This run uses the IHP SG13G2 PDK with a modified .lib file. The gates' delay, capacitance and power values were changed, so the results differ from those of the original IHP SG13G2. The other PDK files (.lef, .gds, wire RC) are unchanged.

File: src/rtl/async_gen_pkg.sv
// Shared types and helpers for the divided node clock / sequence generator.
package async_gen_pkg;

  // Sequencer states: node reset window, traffic window, drain window, finished.
  typedef enum logic [2:0] {
    IDLE,
    RST,
    SEND,
    COOL,
    DONE
  } gen_state_t;

  // Smallest period that still yields one low and one high cycle.
  localparam int MIN_PERIOD = 2;

  // LSB of per-node field idx inside a flat bus of width-wide fields.
  function automatic int field_lsb(input int idx, input int width);
    return idx * width;
  endfunction

endpackage

File: src/rtl/async_clk_div.sv
// One node clock channel: phase-loaded wrapping counter, divided clock and
// rising-edge tick. Outputs are registered from the next counter value, so
// node_clk/node_tick line up with the counter value held in the same cycle.
module async_clk_div
  import async_gen_pkg::*;
#(
  parameter int CNT_W = 8
) (
  input  logic             clk,
  input  logic             reset,
  input  logic             load,
  input  logic             run,
  input  logic [CNT_W-1:0] period,
  input  logic [CNT_W-1:0] phase,
  output logic             node_clk,
  output logic             node_tick,
  output logic             phase_ok
);

  logic [CNT_W-1:0] p_eff;
  logic [CNT_W-1:0] half;
  logic [CNT_W-1:0] cnt;
  logic [CNT_W-1:0] cnt_nxt;

  // Periods below two cannot form a clock, so they are stretched to two.
  assign p_eff    = (period < CNT_W'(MIN_PERIOD)) ? CNT_W'(MIN_PERIOD) : period;
  assign half     = p_eff >> 1;
  assign phase_ok = (phase < p_eff);

  // Next counter value: phase load on start, wrap at p_eff-1 while running, else park at 0.
  always_comb begin
    cnt_nxt = '0;
    if (load) begin
      cnt_nxt = phase_ok ? phase : '0;
    end else if (run) begin
      cnt_nxt = (cnt >= p_eff - 1'b1) ? '0 : cnt + 1'b1;
    end
  end

  // Counter plus registered clock level and rising-edge tick.
  always_ff @(posedge clk) begin
    if (reset) begin
      cnt       <= '0;
      node_clk  <= 1'b0;
      node_tick <= 1'b0;
    end else begin
      cnt       <= cnt_nxt;
      node_clk  <= (cnt_nxt >= half);
      node_tick <= (cnt_nxt == half);
    end
  end

endmodule

File: src/rtl/async_clk_en_gen.sv
// Multi-node clock enable generator: a reset/send/cooldown sequencer plus
// NUM_NODES independently programmable divided clocks that free-run while
// the sequence is active and park low in IDLE and DONE.
module async_clk_en_gen
  import async_gen_pkg::*;
#(
  parameter int NUM_NODES       = 9,
  parameter int CNT_W           = 8,
  parameter int CYC_W           = 32,
  parameter int RESET_CYCLES    = 30,
  parameter int SIM_CYCLES      = 10000,
  parameter int COOLDOWN_CYCLES = 10000
) (
  input  logic                       clk,
  input  logic                       reset,
  input  logic                       start,
  input  logic                       abort,
  input  logic [NUM_NODES*CNT_W-1:0] cfg_period,
  input  logic [NUM_NODES*CNT_W-1:0] cfg_phase,
  output logic [NUM_NODES-1:0]       node_clk,
  output logic [NUM_NODES-1:0]       node_tick,
  output logic                       node_reset,
  output logic                       send,
  output logic                       done,
  output logic                       cfg_err
);

  // Last cycle index of each window; a zero length still lasts one cycle.
  localparam logic [CYC_W-1:0] RST_LAST  =
    CYC_W'((RESET_CYCLES    == 0) ? 0 : RESET_CYCLES    - 1);
  localparam logic [CYC_W-1:0] SEND_LAST =
    CYC_W'((SIM_CYCLES      == 0) ? 0 : SIM_CYCLES      - 1);
  localparam logic [CYC_W-1:0] COOL_LAST =
    CYC_W'((COOLDOWN_CYCLES == 0) ? 0 : COOLDOWN_CYCLES - 1);

  gen_state_t                       state;
  logic [CYC_W-1:0]                 cyc;
  logic [NUM_NODES-1:0][CNT_W-1:0]  period_q;
  logic [NUM_NODES-1:0]             phase_ok;
  logic                             accept;
  logic                             run;
  logic                             last;

  // start only counts from a resting state and loses to abort.
  assign accept = start && !abort && ((state == IDLE) || (state == DONE));

  // Final cycle of the current timed window.
  always_comb begin
    last = 1'b0;
    case (state)
      RST:     last = (cyc == RST_LAST);
      SEND:    last = (cyc == SEND_LAST);
      COOL:    last = (cyc == COOL_LAST);
      default: last = 1'b0;
    endcase
  end

  // Node counters advance whenever the next state is RST, SEND or COOL.
  assign run = !abort &&
               ((state == RST) || (state == SEND) || ((state == COOL) && !last));

  // Sequencer with outputs registered alongside the state they describe.
  always_ff @(posedge clk) begin
    if (reset) begin
      state      <= IDLE;
      cyc        <= '0;
      node_reset <= 1'b1;
      send       <= 1'b0;
      done       <= 1'b0;
      cfg_err    <= 1'b0;
    end else if (abort) begin
      state      <= IDLE;
      cyc        <= '0;
      node_reset <= 1'b1;
      send       <= 1'b0;
      done       <= 1'b0;
    end else begin
      case (state)
        IDLE, DONE: begin
          if (start) begin
            state      <= RST;
            cyc        <= '0;
            node_reset <= 1'b1;
            send       <= 1'b0;
            done       <= 1'b0;
            cfg_err    <= ~&phase_ok;
          end
        end
        RST: begin
          if (last) begin
            state      <= SEND;
            cyc        <= '0;
            node_reset <= 1'b0;
            send       <= 1'b1;
          end else begin
            cyc <= cyc + 1'b1;
          end
        end
        SEND: begin
          if (last) begin
            state <= COOL;
            cyc   <= '0;
            send  <= 1'b0;
          end else begin
            cyc <= cyc + 1'b1;
          end
        end
        COOL: begin
          if (last) begin
            state <= DONE;
            cyc   <= '0;
            done  <= 1'b1;
          end else begin
            cyc <= cyc + 1'b1;
          end
        end
        default: state <= IDLE;
      endcase
    end
  end

  // Period snapshot taken on an accepted start. The flat bus and the packed
  // array share layout, so node i lands in period_q[i]. Phase is only needed
  // on the load cycle itself, so it is consumed directly and never stored.
  always_ff @(posedge clk) begin
    if (reset) begin
      period_q <= '0;
    end else if (accept) begin
      period_q <= cfg_period;
    end
  end

  for (genvar i = 0; i < NUM_NODES; i++) begin : g_node
    localparam int LSB = field_lsb(i, CNT_W);
    logic [CNT_W-1:0] period_sel;

    // On the load cycle the live period is what gets captured, so use it for
    // the phase check and the first clock level; afterwards use the snapshot.
    assign period_sel = accept ? cfg_period[LSB +: CNT_W] : period_q[i];

    async_clk_div #(
      .CNT_W(CNT_W)
    ) u_div (
      .clk      (clk),
      .reset    (reset),
      .load     (accept),
      .run      (run),
      .period   (period_sel),
      .phase    (cfg_phase[LSB +: CNT_W]),
      .node_clk (node_clk[i]),
      .node_tick(node_tick[i]),
      .phase_ok (phase_ok[i])
    );
  end

endmodule

File: config.mk
export PLATFORM = ihp-sg13g2
export DESIGN_NAME = async_clk_en_gen
export DESIGN_NICKNAME = d
export VERILOG_FILES = /design/src/rtl/async_gen_pkg.sv /design/src/rtl/async_clk_div.sv /design/src/rtl/async_clk_en_gen.sv
export SDC_FILE = /design/constraint.sdc
export NUM_CORES = 1
export LEC_CHECK = 0
export BUFFER_PORTS_ARGS = -buffer_cell sg13g2_buf_4
export CORE_MARGIN = 17
export CORE_UTILIZATION = 40
export CTS_CLUSTER_SIZE = 7
export DETAILED_ROUTE_END_ITERATION = 8
export LIB_FILES = /design/modified/sg13g2_stdcell_typ_1p20V_25C.lib
export PLACE_DENSITY_LB_ADDON = 0.25
export SLEW_MARGIN = 20
export SYNTH_ARGS = -nofsm -noshare
export SYNTH_HDL_FRONTEND = slang
export SYNTH_SLANG_ARGS = --single-unit
File: constraint.sdc
create_clock -name clk -period 2.94 [get_ports clk]
set_input_delay 0.294 -clock clk [delete_from_list [all_inputs] [get_ports clk]]
set_output_delay 0.294 -clock clk [all_outputs]
set_load 0.1 [all_outputs]
File: ihp-sg13g2_excerpts/config.mk
# Some lines of ihp-sg13g2/config.mk
# The design's config.mk overrides what is set with ?=.
export DONT_USE_CELLS += \
sg13g2_lgcp_1 \
sg13g2_sighold \
sg13g2_slgcp_1 \
sg13g2_dfrbp_2
export IO_PLACER_V ?= Metal2
export IO_PLACER_H ?= Metal3
export MIN_ROUTING_LAYER    ?= Metal2
export MAX_ROUTING_LAYER    ?= Metal5
File: ihp-sg13g2_excerpts/tech.lef
# Some lines of ihp-sg13g2/lef/sg13g2_tech.lef
LAYER Metal2
  TYPE ROUTING ;
  DIRECTION VERTICAL ;
  PITCH 0.48 ;
  WIDTH 0.20 ;
END Metal2
LAYER Metal3
  TYPE ROUTING ;
  DIRECTION HORIZONTAL ;
  PITCH 0.42 ;
  WIDTH 0.20 ;
END Metal3
LAYER Metal4
  TYPE ROUTING ;
  DIRECTION VERTICAL ;
  PITCH 0.48 ;
  WIDTH 0.20 ;
END Metal4
LAYER Metal5
  TYPE ROUTING ;
  DIRECTION HORIZONTAL ;
  PITCH 0.42 ;
  WIDTH 0.20 ;
END Metal5
# Some lines of ihp-sg13g2/lef/sg13g2_stdcell.lef
SITE CoreSite
  CLASS CORE ;
  SIZE 0.48 BY 3.78 ;
END CoreSite
File: ihp-sg13g2_excerpts/setRC.tcl
# Some lines of ihp-sg13g2/setRC.tcl
# kohm/um and pF/um, for estimates until the routed wires are extracted.
set_layer_rc -layer Metal2 -resistance 2.53519E-03 -capacitance 1.69121E-04
set_layer_rc -layer Metal3 -resistance 1.54329E-03 -capacitance 1.82832E-04
set_layer_rc -layer Metal4 -resistance 6.31424E-04 -capacitance 1.66454E-04
set_layer_rc -layer Metal5 -resistance 6.84051E-04 -capacitance 8.57431E-05
set_wire_rc -signal -resistance 2.07259E-03 -capacitance 1.73072E-04
set_wire_rc -clock -resistance 2.48603E-03 -capacitance 1.44812E-04
File: ihp-sg13g2_excerpts/modified/cells.lib
/* modified .lib (not the original values) */
/* An excerpt, not the whole library; the values are the modified ones that the flow read. It holds,
   for a selection of cell families, the type with the most total area after synthesis of the first
   run. It also covers part of the worst setup path after synthesis of the first run. Delay tables
   are given for some arcs of that path, cut to the rows and columns near its slews and loads. Of an
   arc's conditions, only those that set its delay on the path are kept. Further tables are
   examples, with their first few index points only. Other cells, attributes and tables are omitted.
   */
/* /design/modified/sg13g2_stdcell_typ_1p20V_25C.lib (modified) */
library (sg13g2_stdcell_typ_1p20V_25C) {
  delay_model : table_lookup;
  capacitive_load_unit (1,pf);
  leakage_power_unit : "1pW";
  time_unit : "1ns";
  voltage_unit : "1V";
  input_threshold_pct_fall : 50;
  input_threshold_pct_rise : 50;
  nom_voltage : 1.2;
  output_threshold_pct_fall : 50;
  output_threshold_pct_rise : 50;
  slew_lower_threshold_pct_fall : 20;
  slew_lower_threshold_pct_rise : 20;
  slew_upper_threshold_pct_fall : 80;
  slew_upper_threshold_pct_rise : 80;
  power_lut_template (POWER_7x7ds1) {
    variable_1 : input_transition_time;
    variable_2 : total_output_net_capacitance;
  }
  lu_table_template (TIMING_DELAY_7x7ds1) {
    variable_1 : input_net_transition;
    variable_2 : total_output_net_capacitance;
  }
  power_lut_template (passive_POWER_7x1ds1) {
    variable_1 : input_transition_time;
  }
  cell (sg13g2_a21oi_1) {
    area : 9.072;
    cell_leakage_power : 112.187;
    pin (Y) {
      direction : "output";
      function : "!((A1*A2)+B1)";
    }
    pin (A1) {
      direction : "input";
      capacitance : 0.00256183;
    }
    pin (A2) {
      direction : "input";
      capacitance : 0.00259207;
    }
    pin (B1) {
      direction : "input";
      capacitance : 0.00244655;
    }
  }
  cell (sg13g2_a221oi_1) {
    area : 14.5152;
    pin (Y) {
      direction : "output";
      function : "!((A1*A2)+(B1*B2)+C1)";
      timing () {
        related_pin : "A1";
        timing_sense : negative_unate;
        timing_type : combinational;
        when : "(A2 * B1 * !B2 * !C1)";
        cell_rise (TIMING_DELAY_7x7ds1) {
          index_1 ("0.0186, 0.0966");
          index_2 ("0.001, 0.0234, 0.039");
          values ( \
            "0.123876, 0.356526, 0.516108", \
            "0.156759, 0.391848, 0.551827" \
          );
        }
      }
    }
    pin (A1) {
      direction : "input";
      capacitance : 0.00252157;
    }
    pin (A2) {
      direction : "input";
      capacitance : 0.0025521;
    }
    pin (B1) {
      direction : "input";
      capacitance : 0.00248585;
    }
    pin (B2) {
      direction : "input";
      capacitance : 0.0025675;
    }
    pin (C1) {
      direction : "input";
      capacitance : 0.00242752;
    }
  }
  cell (sg13g2_and2_1) {
    area : 9.072;
    cell_leakage_power : 196.782;
    pin (X) {
      direction : "output";
      function : "(A*B)";
      timing () {
        related_pin : "A";
        timing_sense : positive_unate;
        timing_type : combinational;
        cell_rise (TIMING_DELAY_7x7ds1) {
          index_1 ("0.0186, 0.0966");
          index_2 ("0.001, 0.0234");
          values ( \
            "0.051712, 0.105364", \
            "0.07682, 0.131231" \
          );
        }
      }
    }
    pin (A) {
      direction : "input";
      capacitance : 0.00231373;
    }
    pin (B) {
      direction : "input";
      capacitance : 0.00230787;
    }
  }
  cell (sg13g2_buf_1) {
    area : 7.2576;
    cell_leakage_power : 113.627;
    pin (X) {
      direction : "output";
      function : "A";
      internal_power () {
        related_pin : "A";
        rise_power (POWER_7x7ds1) {
          index_1 ("0.0186, 0.0966, 0.174");
          index_2 ("0.001, 0.0234");
          values ( \
            "0.00937165, 0.010044", \
            "0.0089266, 0.00947774", \
            "0.00898891, 0.00939321" \
          );
        }
      }
    }
    pin (A) {
      direction : "input";
      capacitance : 0.0026708;
    }
  }
  cell (sg13g2_buf_2) {
    area : 9.072;
    pin (X) {
      direction : "output";
      function : "A";
      timing () {
        related_pin : "A";
        timing_sense : positive_unate;
        timing_type : combinational;
        cell_rise (TIMING_DELAY_7x7ds1) {
          index_1 ("0.0966, 0.174");
          index_2 ("0.001, 0.0468");
          values ( \
            "0.0738716, 0.130131", \
            "0.0930091, 0.150439" \
          );
        }
      }
    }
    pin (A) {
      direction : "input";
      capacitance : 0.00309073;
    }
  }
  cell (sg13g2_dfrbpq_1) {
    area : 48.9888;
    cell_leakage_power : 454.359;
    pin (Q) {
      direction : "output";
      function : "IQ";
      timing () {
        related_pin : "CLK";
        timing_sense : non_unate;
        timing_type : rising_edge;
        cell_rise (TIMING_DELAY_7x7ds1) {
          index_1 ("0.0186, 0.0966");
          index_2 ("0.001, 0.0234");
          values ( \
            "0.218837, 0.310178", \
            "0.271436, 0.363583" \
          );
        }
      }
    }
    pin (CLK) {
      direction : "input";
      capacitance : 0.00268659;
      internal_power () {
        rise_power (passive_POWER_7x1ds1) {
          index_1 ("0.0186, 0.0966, 0.174");
          values ( \
            "0.013698, 0.013219, 0.0132518" \
          );
        }
      }
    }
    pin (D) {
      direction : "input";
      capacitance : 0.00137703;
    }
    pin (RESET_B) {
      direction : "input";
      capacitance : 0.00493406;
    }
    ff (IQ,IQN) {
      clear : "RESET_B'";
      clocked_on : "CLK";
      next_state : "D";
    }
  }
  cell (sg13g2_inv_1) {
    area : 5.4432;
    cell_leakage_power : 110.256;
    pin (Y) {
      direction : "output";
      function : "!(A)";
      timing () {
        related_pin : "A";
        timing_sense : negative_unate;
        timing_type : combinational;
        cell_rise (TIMING_DELAY_7x7ds1) {
          index_1 ("0.0186, 0.0966");
          index_2 ("0.001, 0.0234, 0.039");
          values ( \
            "0.0259115, 0.10697, 0.161453", \
            "0.0501901, 0.160498, 0.217151" \
          );
        }
      }
    }
    pin (A) {
      direction : "input";
      capacitance : 0.0029248;
    }
  }
  cell (sg13g2_mux2_1) {
    area : 18.144;
    cell_leakage_power : 261.119;
    pin (X) {
      direction : "output";
      function : "(!S*A0)+(S*A1)";
      timing () {
        related_pin : "A0";
        timing_sense : positive_unate;
        timing_type : combinational;
        cell_rise (TIMING_DELAY_7x7ds1) {
          index_1 ("0.0186, 0.0966");
          index_2 ("0.001, 0.0234, 0.039");
          values ( \
            "0.0824283, 0.156109, 0.202423", \
            "0.119481, 0.193509, 0.239924" \
          );
        }
      }
    }
    pin (A0) {
      direction : "input";
      capacitance : 0.00314202;
    }
    pin (A1) {
      direction : "input";
      capacitance : 0.00325961;
    }
    pin (S) {
      direction : "input";
      capacitance : 0.00570685;
    }
  }
  cell (sg13g2_nand2_1) {
    area : 7.2576;
    cell_leakage_power : 116.994;
    pin (Y) {
      direction : "output";
      function : "!(A*B)";
      timing () {
        related_pin : "A";
        timing_sense : negative_unate;
        timing_type : combinational;
        cell_fall (TIMING_DELAY_7x7ds1) {
          index_1 ("0.0186, 0.0966, 0.174");
          index_2 ("0.001, 0.0234");
          values ( \
            "0.0316568, 0.130349", \
            "0.0555778, 0.173879", \
            "0.0690613, 0.211258" \
          );
        }
      }
    }
    pin (A) {
      direction : "input";
      capacitance : 0.00285707;
    }
    pin (B) {
      direction : "input";
      capacitance : 0.00294834;
    }
  }
  cell (sg13g2_nor2_1) {
    area : 7.2576;
    cell_leakage_power : 113.605;
    pin (Y) {
      direction : "output";
      function : "!(A+B)";
      internal_power () {
        related_pin : "B";
        rise_power (POWER_7x7ds1) {
          index_1 ("0.0186, 0.0966, 0.174");
          index_2 ("0.001, 0.0234");
          values ( \
            "0.0021685, 0.0025741", \
            "0.00208752, 0.0023282", \
            "0.00223711, 0.00230673" \
          );
        }
      }
    }
    pin (A) {
      direction : "input";
      capacitance : 0.00282783;
    }
    pin (B) {
      direction : "input";
      capacitance : 0.00271473;
    }
  }
  cell (sg13g2_nor3_1) {
    area : 9.072;
    pin (Y) {
      direction : "output";
      function : "!(A+B+C)";
      timing () {
        related_pin : "A";
        timing_sense : negative_unate;
        timing_type : combinational;
        cell_fall (TIMING_DELAY_7x7ds1) {
          index_1 ("0.0186, 0.0966");
          index_2 ("0.001, 0.0234");
          values ( \
            "0.0225203, 0.0637468", \
            "0.0477946, 0.101795" \
          );
        }
      }
    }
    pin (A) {
      direction : "input";
      capacitance : 0.00280021;
    }
    pin (B) {
      direction : "input";
      capacitance : 0.0028107;
    }
    pin (C) {
      direction : "input";
      capacitance : 0.00269585;
    }
  }
  cell (sg13g2_o21ai_1) {
    area : 9.072;
    cell_leakage_power : 164.632;
    pin (Y) {
      direction : "output";
      function : "!((A1+A2)*B1)";
      timing () {
        related_pin : "B1";
        timing_sense : negative_unate;
        timing_type : combinational;
        when : "(!A1 * A2)";
        cell_fall (TIMING_DELAY_7x7ds1) {
          index_1 ("0.0966, 0.174, 0.3294");
          index_2 ("0.001, 0.0234");
          values ( \
            "0.0472132, 0.151713", \
            "0.057368, 0.182765", \
            "0.0703602, 0.23065" \
          );
        }
      }
    }
    pin (A1) {
      direction : "input";
      capacitance : 0.00438302;
    }
    pin (A2) {
      direction : "input";
      capacitance : 0.00434278;
    }
    pin (B1) {
      direction : "input";
      capacitance : 0.00417252;
    }
  }
  cell (sg13g2_or2_1) {
    area : 9.072;
    cell_leakage_power : 132.129;
    pin (X) {
      direction : "output";
      function : "(A+B)";
    }
    pin (A) {
      direction : "input";
      capacitance : 0.00301187;
    }
    pin (B) {
      direction : "input";
      capacitance : 0.00280249;
    }
  }
  cell (sg13g2_or4_1) {
    area : 14.5152;
    pin (X) {
      direction : "output";
      function : "(A+B+C+D)";
      timing () {
        related_pin : "A";
        timing_sense : positive_unate;
        timing_type : combinational;
        cell_fall (TIMING_DELAY_7x7ds1) {
          index_1 ("0.0186, 0.0966");
          index_2 ("0.001, 0.0234");
          values ( \
            "0.214274, 0.314286", \
            "0.244386, 0.344374" \
          );
        }
      }
    }
    pin (A) {
      direction : "input";
      capacitance : 0.00315718;
    }
    pin (B) {
      direction : "input";
      capacitance : 0.00304652;
    }
    pin (C) {
      direction : "input";
      capacitance : 0.00300656;
    }
    pin (D) {
      direction : "input";
      capacitance : 0.00290639;
    }
  }
  cell (sg13g2_tiehi) {
    area : 7.2576;
    cell_leakage_power : 66.776;
    pin (L_HI) {
      direction : "output";
      function : "1";
    }
  }
  cell (sg13g2_xnor2_1) {
    area : 14.5152;
    cell_leakage_power : 220.087;
    pin (Y) {
      direction : "output";
      function : "!(A^B)";
      timing () {
        related_pin : "B";
        timing_sense : positive_unate;
        timing_type : combinational;
        when : "A";
        cell_rise (TIMING_DELAY_7x7ds1) {
          index_1 ("0.0186, 0.0966");
          index_2 ("0.001, 0.0234");
          values ( \
            "0.0748791, 0.148386", \
            "0.110364, 0.185528" \
          );
        }
      }
    }
    pin (A) {
      direction : "input";
      capacitance : 0.00618397;
    }
    pin (B) {
      direction : "input";
      capacitance : 0.00559714;
    }
  }
}
Results with the modified .lib:
== Cells and area after synthesis of the first run, for the excerpt's cell types ==
Cells by type
  dfrbpq_1: number 201, total area 9846.7 um^2
  buf_1: number 283, total area 2053.9 um^2
  nor2_1: number 282, total area 2046.6 um^2
  o21ai_1: number 221, total area 2004.9 um^2
  a21oi_1: number 218, total area 1977.7 um^2
  nand2_1: number 181, total area 1313.6 um^2
  xnor2_1: number 89, total area 1291.9 um^2
  a221oi_1: number 86, total area 1248.3 um^2
  and2_1: number 109, total area 988.8 um^2
  nor3_1: number 101, total area 916.3 um^2
  inv_1: number 127, total area 691.3 um^2
  mux2_1: number 36, total area 653.2 um^2
  buf_2: number 54, total area 489.9 um^2
  or2_1: number 38, total area 344.7 um^2
  or4_1: number 22, total area 319.3 um^2
  tiehi: number 1, total area 7.3 um^2
  types not in the excerpt (20): number 749, total area 8723.2 um^2
  all cells: number 2798, total area 34917.7 um^2

== Worst setup path after synthesis of the first run, arc by arc ==
OpenSTA, ideal clock, no wires.
Start of the path
  path kind: input-to-reg
  arrival at the input port: 0.2940 ns
Arc by arc
  buf_8: pins A to X, transitions fall to fall, input slew 0.0000 ns, fanout 6, load capacitance 0.0158 pF, cell delay 0.0469 ns, arrival at the output 0.3409 ns
  nor2b_1: pins B_N to Y, transitions fall to fall, input slew 0.0166 ns, fanout 1, load capacitance 0.0030 pF, cell delay 0.0510 ns, arrival at the output 0.3919 ns
  buf_2: pins A to X, transitions fall to fall, input slew 0.0193 ns, fanout 5, load capacitance 0.0163 pF, cell delay 0.0647 ns, arrival at the output 0.4566 ns
  buf_4: pins A to X, transitions fall to fall, input slew 0.0299 ns, fanout 10, load capacitance 0.0360 pF, cell delay 0.0728 ns, arrival at the output 0.5294 ns
  buf_8: pins A to X, transitions fall to fall, input slew 0.0333 ns, fanout 10, load capacitance 0.0298 pF, cell delay 0.0634 ns, arrival at the output 0.5928 ns
  a221oi_1: pins A2 to Y, transitions fall to rise, input slew 0.0215 ns, fanout 2, load capacitance 0.0072 pF, cell delay 0.2031 ns, arrival at the output 0.7959 ns
  a21o_1: pins B1 to X, transitions rise to rise, input slew 0.1844 ns, fanout 2, load capacitance 0.0052 pF, cell delay 0.1433 ns, arrival at the output 0.9392 ns
  a22oi_1: pins B2 to Y, transitions rise to fall, input slew 0.0473 ns, fanout 1, load capacitance 0.0025 pF, cell delay 0.0587 ns, arrival at the output 0.9979 ns
  a221oi_1: pins B2 to Y, transitions fall to rise, input slew 0.0609 ns, fanout 1, load capacitance 0.0043 pF, cell delay 0.1769 ns, arrival at the output 1.1748 ns
  o21ai_1: pins B1 to Y, transitions rise to fall, input slew 0.1445 ns, fanout 2, load capacitance 0.0051 pF, cell delay 0.0749 ns, arrival at the output 1.2497 ns
  a221oi_1: pins A1 to Y, transitions fall to rise, input slew 0.0581 ns, fanout 1, load capacitance 0.0027 pF, cell delay 0.1583 ns, arrival at the output 1.4081 ns
  buf_1: pins A to X, transitions rise to rise, input slew 0.1218 ns, fanout 3, load capacitance 0.0090 pF, cell delay 0.0897 ns, arrival at the output 1.4978 ns
  nor3_1: pins A to Y, transitions rise to fall, input slew 0.0393 ns, fanout 1, load capacitance 0.0042 pF, cell delay 0.0356 ns, arrival at the output 1.5334 ns
  buf_4: pins A to X, transitions fall to fall, input slew 0.0266 ns, fanout 8, load capacitance 0.0196 pF, cell delay 0.0626 ns, arrival at the output 1.5959 ns
  a221oi_1: pins B2 to Y, transitions fall to rise, input slew 0.0238 ns, fanout 1, load capacitance 0.0031 pF, cell delay 0.1489 ns, arrival at the output 1.7448 ns
  buf_2: pins A to X, transitions rise to rise, input slew 0.1266 ns, fanout 4, load capacitance 0.0154 pF, cell delay 0.0991 ns, arrival at the output 1.8439 ns
  xnor2_1: pins B to Y, transitions rise to rise, input slew 0.0370 ns, fanout 1, load capacitance 0.0029 pF, cell delay 0.0895 ns, arrival at the output 1.9334 ns
  nand2_1: pins A to Y, transitions rise to fall, input slew 0.0658 ns, fanout 1, load capacitance 0.0031 pF, cell delay 0.0567 ns, arrival at the output 1.9901 ns
  or4_1: pins A to X, transitions fall to fall, input slew 0.0455 ns, fanout 2, load capacitance 0.0097 pF, cell delay 0.2634 ns, arrival at the output 2.2535 ns
  nor4_2: pins A to Y, transitions fall to rise, input slew 0.0729 ns, fanout 1, load capacitance 0.0014 pF, cell delay 0.1062 ns, arrival at the output 2.3597 ns
End of the path
  arrival: 2.3597 ns
  required time: 2.7570 ns
  setup slack: 0.3973 ns

Results with the modified .lib:
==> impl_metrics.json, run 1 <==
{
  "status": "finished clean",
  "power_uw": 11100,
  "power-per-cell-area_nw_per_um2": 274,
  "grtUsageTotal": 0.104,
  "synth_seq_cells": 201,
  "grt_pass1_vias": 20200,
  "cp.required_ns": 2.96,
  "grt_pass1_wl_um": 135000,
  "overflow": 0,
  "hold_viol_final": 0,
  "die_area_sq_um": 109000,
  "die_h_um": 329,
  "final_common_cell": "buf_1",
  "wl_per_cell_um": 28.1,
  "tightest_slew_ns": 0.393,
  "synth_area_leaders": "dfrbpq_1 28%, buf_1 5.9%, nor2_1 5.9%, o21ai_1 5.7%, a21oi_1 5.7%",
  "drv_slew": 0,
  "core_area_sq_um": 85800,
  "areaGrowthSynthToFinish_pct": 15.9,
  "ys_warn_count": 1,
  "fin_crit_ns": 2.82,
  "ios": 170,
  "period_share": 0.961,
  "yosysTopAreaCellShare": 0.282,
  "hold_path.class": "input port to flip-flop",
  "slew_headroom": 0.843,
  "clock_latency_ns": 0.21,
  "clk_pin_slew_worst_paths_ns": 0.02,
  "place.gp.congestion": 0.529,
  "firstDrtPassIters": 5,
  "worstPathMaxFanout": 8,
  "num_rows": 77,
  "root_buffer": "buf_16",
  "syn_inst": 2798,
  "fmax_ghz": 0.354,
  "vias_per_cell": 6.63,
  "critPathArrivalTime_ns": 2.85,
  "crit_top_cell": "a221oi_1",
  "yosys.area.top_type": "dfrbpq_1",
  "io_buffers": 169,
  "grt_max_degree": 9,
  "antenna_found_initial": 0,
  "holdWs_ns": 0.228,
  "dpl.hpwl_um": 72600,
  "cpLargestDelayFamily": "compound AO/OA/AOI/OAI gates",
  "layout_common_cells": "288 x buf_1, 279 x nor2_1, 221 x o21ai_1",
  "leakagePower_uw": 3.45,
  "drv_fanout": 0,
  "path_cells": "or2_1, buf_8, buf_1, o21ai_1, and3_1, a22oi_1, a221oi_1, o21ai_1, a221oi_1, nor3_1, a221oi_1, xnor2_1, nand2_1, or4_1, nor4_2",
  "path_class": "flip-flop to flip-flop",
  "taps": 0,
  "cp.buffers_inverters": 2,
  "drive_gt1_frac": 0.113,
  "postSynthAreaPerCell_sq_um": 12.5,
  "cts_max_level": 3,
  "synth.distinct_cells": 36,
  "wirelength_um": 89300,
  "tritoncts": "built",
  "cts_buffers": 38,
  "cpPeakStageDelay_ns": 0.28,
  "syn_area_sq_um": 34900,
  "maxCapViolCount": 0,
  "final_nets": 3328,
  "antenna_cells": 0,
  "drt_first_iter_violations": 1507,
  "vdd_drop_max_mv": 8.70,
  "cts_buffer_depth": 3,
  "grt_setup_unrepaired": "yes",
  "vias": 21100,
  "cp-start-kind": "flip-flop",
  "cp-end-kind": "flip-flop",
  "drc": 0,
  "fin_skew_ns": 0.00482,
  "ys.flop_type": "dfrbpq_1",
  "ys_seq_area_frac": 0.282,
  "finalSetupViolCount": 0,
  "slowest_stage": "or4_1",
  "drtAntennaViolNets": 0,
  "start_util": 0.407,
  "die_x_um": 329,
  "clock_sinks": 201
}
[kinds of logic (layout without fill, tap and decap cells)]
group	count (synthesis)	count (layout)	share of synthesized area
simple gates	1212	1212	0.319
buf+inv	515	699	0.117
mux	36	36	0.0187
xor+xnor	114	114	0.0474
compound gates	719	719	0.215
other cells	1	201	0.000208
flops	201	201	0.282
[where the power goes]
group,total [uW],internal (uW),switching [uW]
clock,4360,3330,1020
combinational,1940,937,1010
sequential,4800,4750,53.5
total,11100,9020,2080
[sequential cells by signal, indices dropped and copies added (netlist names), 3 cells and up]
name and cells:
cyc 32, g_node.u_div.cnt 72, g_node.u_div.node_clk 9, g_node.u_div.node_tick 9, period_q 72, state 3
[final cells by class]
type / instances / area, sq um
clock buffers: 41 / 1860
clock inverters: 1 / 7.26
fillers: 5323 / 45300
inverters: 127 / 691
multi-input cells: 2081 / 21200
flip-flops and latches: 201 / 9850
tie cells: 201 / 1460
repair buffers: 530 / 5430
[synthesized netlist by cell type (64+ instances only)]
cell / number
a221oi_1: 86
nor3_1: 101
dfrbpq_1: 201
a22oi_1: 107
buf_1: 283
o21ai_1: 221
a21oi_1: 218
xnor2_1: 89
nor2_1: 282
a21o_1: 72
nand2_1: 181
nor4_1: 64
nand4_1: 69
nand3_1: 139
inv_1: 127
and2_1: 109
[what timing repair did]
item,CTS,global route
endpoints found under the hold margin,0,0
gates resized for setup,3,49
endpoints found under the setup margin,13,18
setup buffers,2,79
hold buffers,0,0
pin swaps,0,99
[final timing paths]
kind / from / end / slack [ns] / cells after the start
hold reg to reg: cyc[9] / cyc[9] / 0.39 / 2
setup reg to reg: state[0] / g_node[2].u_div.node_tick / 0.12 / 15
setup / recovery: state[0] / g_node[2].u_div.node_tick / 0.12 / 15
hold / removal: reset / period_q[70] / 0.23 / 2
[metal layers]
layer / wire length (um) / GRT usage / vias up
Metal5: 135 / 0 / -
Metal4: 5640 / 0.00261 / 16
Metal3: 39400 / 0.167 / 969
Metal2: 44100 / 0.253 / 9661
Metal1: - / - / 10500
[through the flow]
step	util	instances	area, sq um	setup slack [ns]	TNS (ns)
6_report	0.472	3182	40500	0.115	0
5_1_grt	0.472	3182	40500	-0.0543	-0.220
4_1_cts	0.462	3103	39600	0.000483	0
3_5_place_dp	0.440	3059	37700	-0.264	-2.73
3_3_place_gp	0.440	3057	37700	-0.174	-1.22
2_1_floorplan	-	2998	36400	0.397	0
No activity file was read; power rests on OpenSTA's default activity.
==> run 2: changes to the inputs <==
--- a/config.mk
+++ b/config.mk
@@ -12,6 +12,7 @@
 export DETAILED_ROUTE_END_ITERATION = 8
 export LIB_FILES = /design/modified/sg13g2_stdcell_typ_1p20V_25C.lib
 export PLACE_DENSITY_LB_ADDON = 0.25
+export RECOVER_POWER = 100
 export SLEW_MARGIN = 20
 export SYNTH_ARGS = -nofsm -noshare
 export SYNTH_HDL_FRONTEND = slang
Results with the modified .lib:
==> run 2 against run 1 <==
Against the previous run:
- sequential power about the same
- sequential share of layout area is 0.10 points higher
- clock skew about the same
- worst setup slack about the same
- first-iteration DRC count up 3.1%
- final cell count is the same
- fmax unchanged
- critical path depth grew 3
- routed wire length barely moved
- count of clock-buffer cells in the layout stayed put
- critical path type unchanged
- critical endpoint is now g_node[3].u_div.node_clk
- largest power group unchanged
- highest routed layer unchanged
==> impl_metrics.json, run 2 (synthesis results as in run 1) <==
{
  "drv_slew": 0,
  "drive_gt1_frac": 0.105,
  "firstDrtPassIters": 5,
  "layoutNonFillerInstCount": 3182,
  "drv_fanout": 0,
  "status": "finished clean",
  "path_class": "flip-flop to flip-flop",
  "holdWs_ns": 0.230,
  "p_clk_frac": 0.394,
  "reg2reg_to": "g_node[3].u_div.node_clk",
  "wl_per_cell_um": 28.1,
  "areaGrowthSynthToFinish_pct": 15.4,
  "setup_ws_ns": 0.115,
  "grtUsageTotal": 0.104,
  "grt_setup_unrepaired": "yes",
  "final.setup.tns_ns": 0,
  "cpLargestDelayFamily": "compound AO/OA/AOI/OAI gates",
  "clk_pin_slew_worst_paths_ns": 0.02,
  "cts_max_level": 3,
  "path_cells": "or2_1, buf_8, nor2_2, buf_8, buf_4, a221oi_1, buf_2, o21ai_1, nand4_1, o21ai_1, a221oi_1, or3_1, a21o_2, buf_1, a221oi_1, o21ai_1, a221oi_1, o21ai_1",
  "drtAntennaViolNets": 0,
  "layout_common_cells": "310 x buf_1, 279 x nor2_1, 221 x o21ai_1",
  "pre_cts_ws_ns": -0.264,
  "core_area_sq_um": 85800,
  "antenna_found_initial": 0,
  "taps": 0,
  "path_depth": 18,
  "cts_hold_buf": 0,
  "seq_power_share": 0.434,
  "drc": 0,
  "tightest_slew_ns": 0.379,
  "cp.buffers_inverters": 5,
  "p_int_uw": 8990,
  "clock_sinks": 201,
  "hold_viol_final": 0,
  "fmax_ghz": 0.354,
  "critPathArrivalTime_ns": 2.86,
  "power-per-cell-area_nw_per_um2": 275,
  "fin_skew_ns": 0.00510,
  "antenna_cells": 0,
  "finalSetupViolCount": 0,
  "slowest_stage": "dfrbpq_2",
  "num_rows": 77,
  "die_x_um": 329,
  "grt_max_degree": 9,
  "wirelength_um": 89300,
  "leakagePower_uw": 3.46,
  "cp-end-kind": "flip-flop",
  "vias": 21100,
  "final_nets": 3328,
  "start_util": 0.407,
  "cp-endpoint": "g_node[3].u_div.node_clk",
  "grt_pass1_vias": 20200,
  "cp-start-kind": "flip-flop",
  "clock_latency_ns": 0.21,
  "maxCapViolCount": 0,
  "reg2reg_from": "state[0]",
  "worstPathMaxFanout": 8,
  "rrSetupSlack_ns": 0.12,
  "cts_buffer_depth": 3,
  "cpPeakStageDelay_ns": 0.27,
  "hold_path.class": "input port to flip-flop",
  "vdd_drop_max_mv": 8.69,
  "switching_share": 0.188,
  "cp.required_ns": 2.97,
  "vias_per_cell": 6.64,
  "r2r_cells": 18,
  "startpoint": "state[0]",
  "top_regs": "g_node.u_div.cnt: 72 flops, period_q: 72 flops, cyc: 32 flops",
  "period_share": 0.961,
  "cts_buffers": 38,
  "grt_pass1_wl_um": 135000,
  "root_buffer": "buf_16",
  "slew_headroom": 0.849,
  "overflow": 0,
  "ios": 170,
  "n_fill_cell": 5338,
  "dp.cells": 3059,
  "die_area_sq_um": 109000,
  "place.gp.congestion": 0.529,
  "drt_first_iter_violations": 1553,
  "netSwitchingPower_uw": 2080,
  "combPwrFrac": 0.173,
  "tritoncts": "built",
  "dpl.hpwl_um": 72600,
  "final_common_cell": "buf_1",
  "power_uw": 11100,
  "die_h_um": 329,
  "io_buffers": 169,
  "fin_crit_ns": 2.82
}
-- run 2: cell count changes in the layout (fill, tap and decap cells not counted) --
cell     previous run  this run
buf_1             288       310
a21oi_1           208       209
a21oi_2            25        24
buf_4             178       156
-- run 2: worst min-delay path by stage --
| stage | from | endpoint | depth (start not counted) |
|---|---|---|---|
| after floorplan | cyc[9] | cyc[9] | 2 |
| after global placement | cyc[9] | cyc[9] | 2 |
| after detailed placement | cyc[9] | cyc[9] | 2 |
| after CTS | reset | period_q[70] | 2 |
| after global routing | reset | period_q[70] | 2 |
| final | reset | period_q[70] | 2 |
-- run 2: power groups by stage --
stage | combinational (uW) | clock (uW) | sequential, uW
after floorplan | 1370 | 0 | 4800
after global placement | 1810 | 0 | 4830
after detailed placement | 1840 | 0 | 4830
after CTS | 1850 | 4410 | 4800
after global routing | 2060 | 4520 | 4800
final | 1910 | 4360 | 4800
-- run 2: layout make-up --
class	count	area (sq um)	share of cell area
Clock buffer	41	1860	0.0462
Clock inverter	1	7.26	0.000180
Inverter	127	691	0.0172
Multi-Input combinational cell	2081	21200	0.525
Sequential cell	201	9850	0.245
Tie cell	201	1460	0.0362
Timing Repair Buffer	530	5270	0.131
-- run 2: timing repair --
item,CTS,global route
setup buffers,2,79
gates resized for setup,3,49
setup endpoints to repair,13,18
pin swaps,0,99
-- run 2: per-stage QoR --
| stage | util | area [sq um] |
|---|---|---|
| 6_report | 0.470 | 40300 |
| 5_1_grt | 0.470 | 40300 |
| 4_1_cts | 0.462 | 39600 |
| 3_5_place_dp | 0.440 | 37700 |
| 3_3_place_gp | 0.440 | 37700 |
| 2_1_floorplan | - | 36400 |
-- run 2: routing by layer --
| layer | global-route usage | part of all wire | wire (um) |
|---|---|---|---|
| Metal5 | 0 | 0.00083 | 74 |
| Metal4 | 0.00261 | 0.067 | 5970 |
| Metal3 | 0.167 | 0.44 | 39500 |
| Metal2 | 0.253 | 0.49 | 43800 |
==> run 3: changes to the inputs <==
--- a/config.mk
+++ b/config.mk
@@ -10,6 +10,7 @@
 export CORE_UTILIZATION = 40
 export CTS_CLUSTER_SIZE = 7
 export DETAILED_ROUTE_END_ITERATION = 8
+export GPL_TIMING_DRIVEN = 0
 export LIB_FILES = /design/modified/sg13g2_stdcell_typ_1p20V_25C.lib
 export PLACE_DENSITY_LB_ADDON = 0.25
 export RECOVER_POWER = 100
Results with the modified .lib:
==> run 3 against run 2 <==
Against the previous run:
- the run now ends with setup timing unresolved
- routed wire length up 33%
- combinational power up 30%
- via count up 13%
- clock skew up 0.00051 ns
- highest routed layer unchanged
- clock power up 0.9%
- largest cell class unchanged
- core utilization up 5.3 points
- worst setup slack worse by 0.17 ns
- global-route usage up 3.2 points
- non-clock buffer count up 295
- cell area up 11%
==> impl_metrics.json, run 3 (synthesis results as in run 1) <==
{
  "status": "finished, violations left",
  "violations": "setup timing",
  "maxCapViolCount": 0,
  "wl_metal2_um": 51900,
  "antenna_cells": 0,
  "final_area_sq_um": 44900,
  "cp.required_ns": 2.96,
  "multi_input_area_sq_um": 21600,
  "root_buffer": "buf_16",
  "fin_crit_ns": 2.99,
  "drc": 0,
  "tightest_slew_ns": 0.403,
  "finalSetupViolCount": 2,
  "core_area_sq_um": 85800,
  "grt_pass1_vias": 21400,
  "wl_per_cell_um": 34.2,
  "io_buffers": 147,
  "dp.cells": 3248,
  "hold_viol_final": 0,
  "areaGrowthSynthToFinish_pct": 28.5,
  "start_util": 0.407,
  "num_rows": 77,
  "grt_setup_unrepaired": "yes",
  "switching_share": 0.200,
  "worstPathMaxFanout": 8,
  "netSwitchingPower_uw": 2340,
  "vias": 23900,
  "die_h_um": 329,
  "firstDrtPassIters": 9,
  "layoutNonFillerInstCount": 3477,
  "taps": 0,
  "dr_wl_metal3_um": 51100,
  "cp-start-kind": "input port",
  "clock_sinks": 201,
  "antenna_found_initial": 0,
  "vias_per_cell": 6.87,
  "p_clk_frac": 0.377,
  "hold_path.class": "input port to flip-flop",
  "cpPeakStageDelay_ns": 0.25,
  "fin_skew_ns": 0.00561,
  "wirelength_um": 119000,
  "vdd_drop_max_mv": 9.91,
  "pre_cts_ws_ns": -2.04,
  "clk_pin_slew_worst_paths_ns": 0.02,
  "place.gp.congestion": 0.527,
  "grt_pass1_wl_um": 166000,
  "top_regs": "g_node.u_div.cnt: 72 flops, period_q: 72 flops, cyc: 32 flops",
  "slew_headroom": 0.839,
  "leakagePower_uw": 3.22,
  "cts_buffer_depth": 3,
  "cts_buffers": 38,
  "dpl_cell_area_sq_um": 39300,
  "tritoncts": "built",
  "combPwrFrac": 0.213,
  "dpl.hpwl_um": 93400,
  "p_int_uw": 9330,
  "seq_power_share": 0.410,
  "cts_hold_buf": 0,
  "grt_max_degree": 9,
  "cp-end-kind": "flip-flop",
  "clock_latency_ns": 0.22,
  "drt_first_iter_violations": 2338,
  "cts_max_level": 3,
  "n_fill_cell": 5046,
  "crit_top_cell": "buf_4",
  "drv_fanout": 0,
  "overflow": 0,
  "layout_common_cells": "460 x buf_1, 277 x nor2_1, 221 x o21ai_1",
  "drive_gt1_frac": 0.156,
  "final_nets": 3623,
  "die_area_sq_um": 109000,
  "setup_ws_ns": -0.0518,
  "ios": 170,
  "grtUsageTotal": 0.136,
  "slowest_stage": "a221oi_1",
  "critPathArrivalTime_ns": 3.01,
  "period_share": 1.02,
  "drtAntennaViolNets": 0,
  "ff_latch_area_sq_um": 9850,
  "dr_wl_metal4_um": 14800,
  "final_common_cell": "buf_1",
  "die_x_um": 329,
  "power-per-cell-area_nw_per_um2": 260,
  "highest_layer": "Metal5",
  "path_class": "input port to flip-flop",
  "drv_slew": 0,
  "fmax_ghz": 0.334
}
-- run 3: cell count changes in the layout (fill, tap and decap cells not counted), sizes merged --
cell	delta
buf	+295
-- run 3: critical path: cells and delay by family --
kind / cells / cell delay [ns]
buf+inv: 14 / 1.22
compound gates: 8 / 1.05
simple gates: 5 / 0.45
-- run 3: final timing paths --
path	startpoint	to	slack [ns]	depth (start not counted)
max	abort	g_node[5].u_div.node_tick	-0.05	27
min reg2reg	cyc[9]	cyc[9]	0.40	2
min	cfg_phase[39]	g_node[4].u_div.cnt[7]	0.28	3
max reg2reg	state[0]	g_node[5].u_div.node_tick	-0.01	31
-- run 3: cell type report --
class                   count  area share
multi-input cells        2081       0.481
repair buffers            450       0.125
plain buffers             375      0.0854
flip-flops and latches    201       0.219
clock buffers              41      0.0414
clock inverters             1    0.000162
inverters                 127      0.0154
tie cells                 201      0.0325
-- run 3: per-stage QoR --
| stage | setup TNS [ns] | hold WS, ns | utilization | power, uW |
|---|---|---|---|---|
| floorplan | 0 | 0.359 | - | 6170 |
| finish | -0.0552 | 0.279 | 0.523 | 11700 |
| global route | -1.78 | 0.243 | 0.523 | 11900 |
| CTS | 0 | 0.236 | 0.501 | 11400 |
| global placement | -4.83 | 0.370 | 0.449 | 6770 |
| detailed placement | -118.49 | 0.395 | 0.458 | 6870 |
-- run 3: layer usage --
metal   GRT usage  vias to the layer above
Metal5    0.00272                        -
Metal4     0.0200                       86
Metal3      0.216                     1856
Metal2      0.315                    10900
Metal1          -                    11100
-- run 3: power by group through the flow --
stage	combinational [uW]	sequential, uW	clock, uW
after floorplan	1370	4800	0
after global placement	1960	4800	0
after detailed placement	2060	4810	0
after CTS	2250	4780	4420
after global routing	2620	4780	4540
final	2490	4780	4400
-- run 3: repair_timing --
action                                  4_1_cts  5_1_grt
setup buffers                                73      132
endpoints found under the setup margin      115       20
resized for setup                           256      143
pin swaps                                   104      184
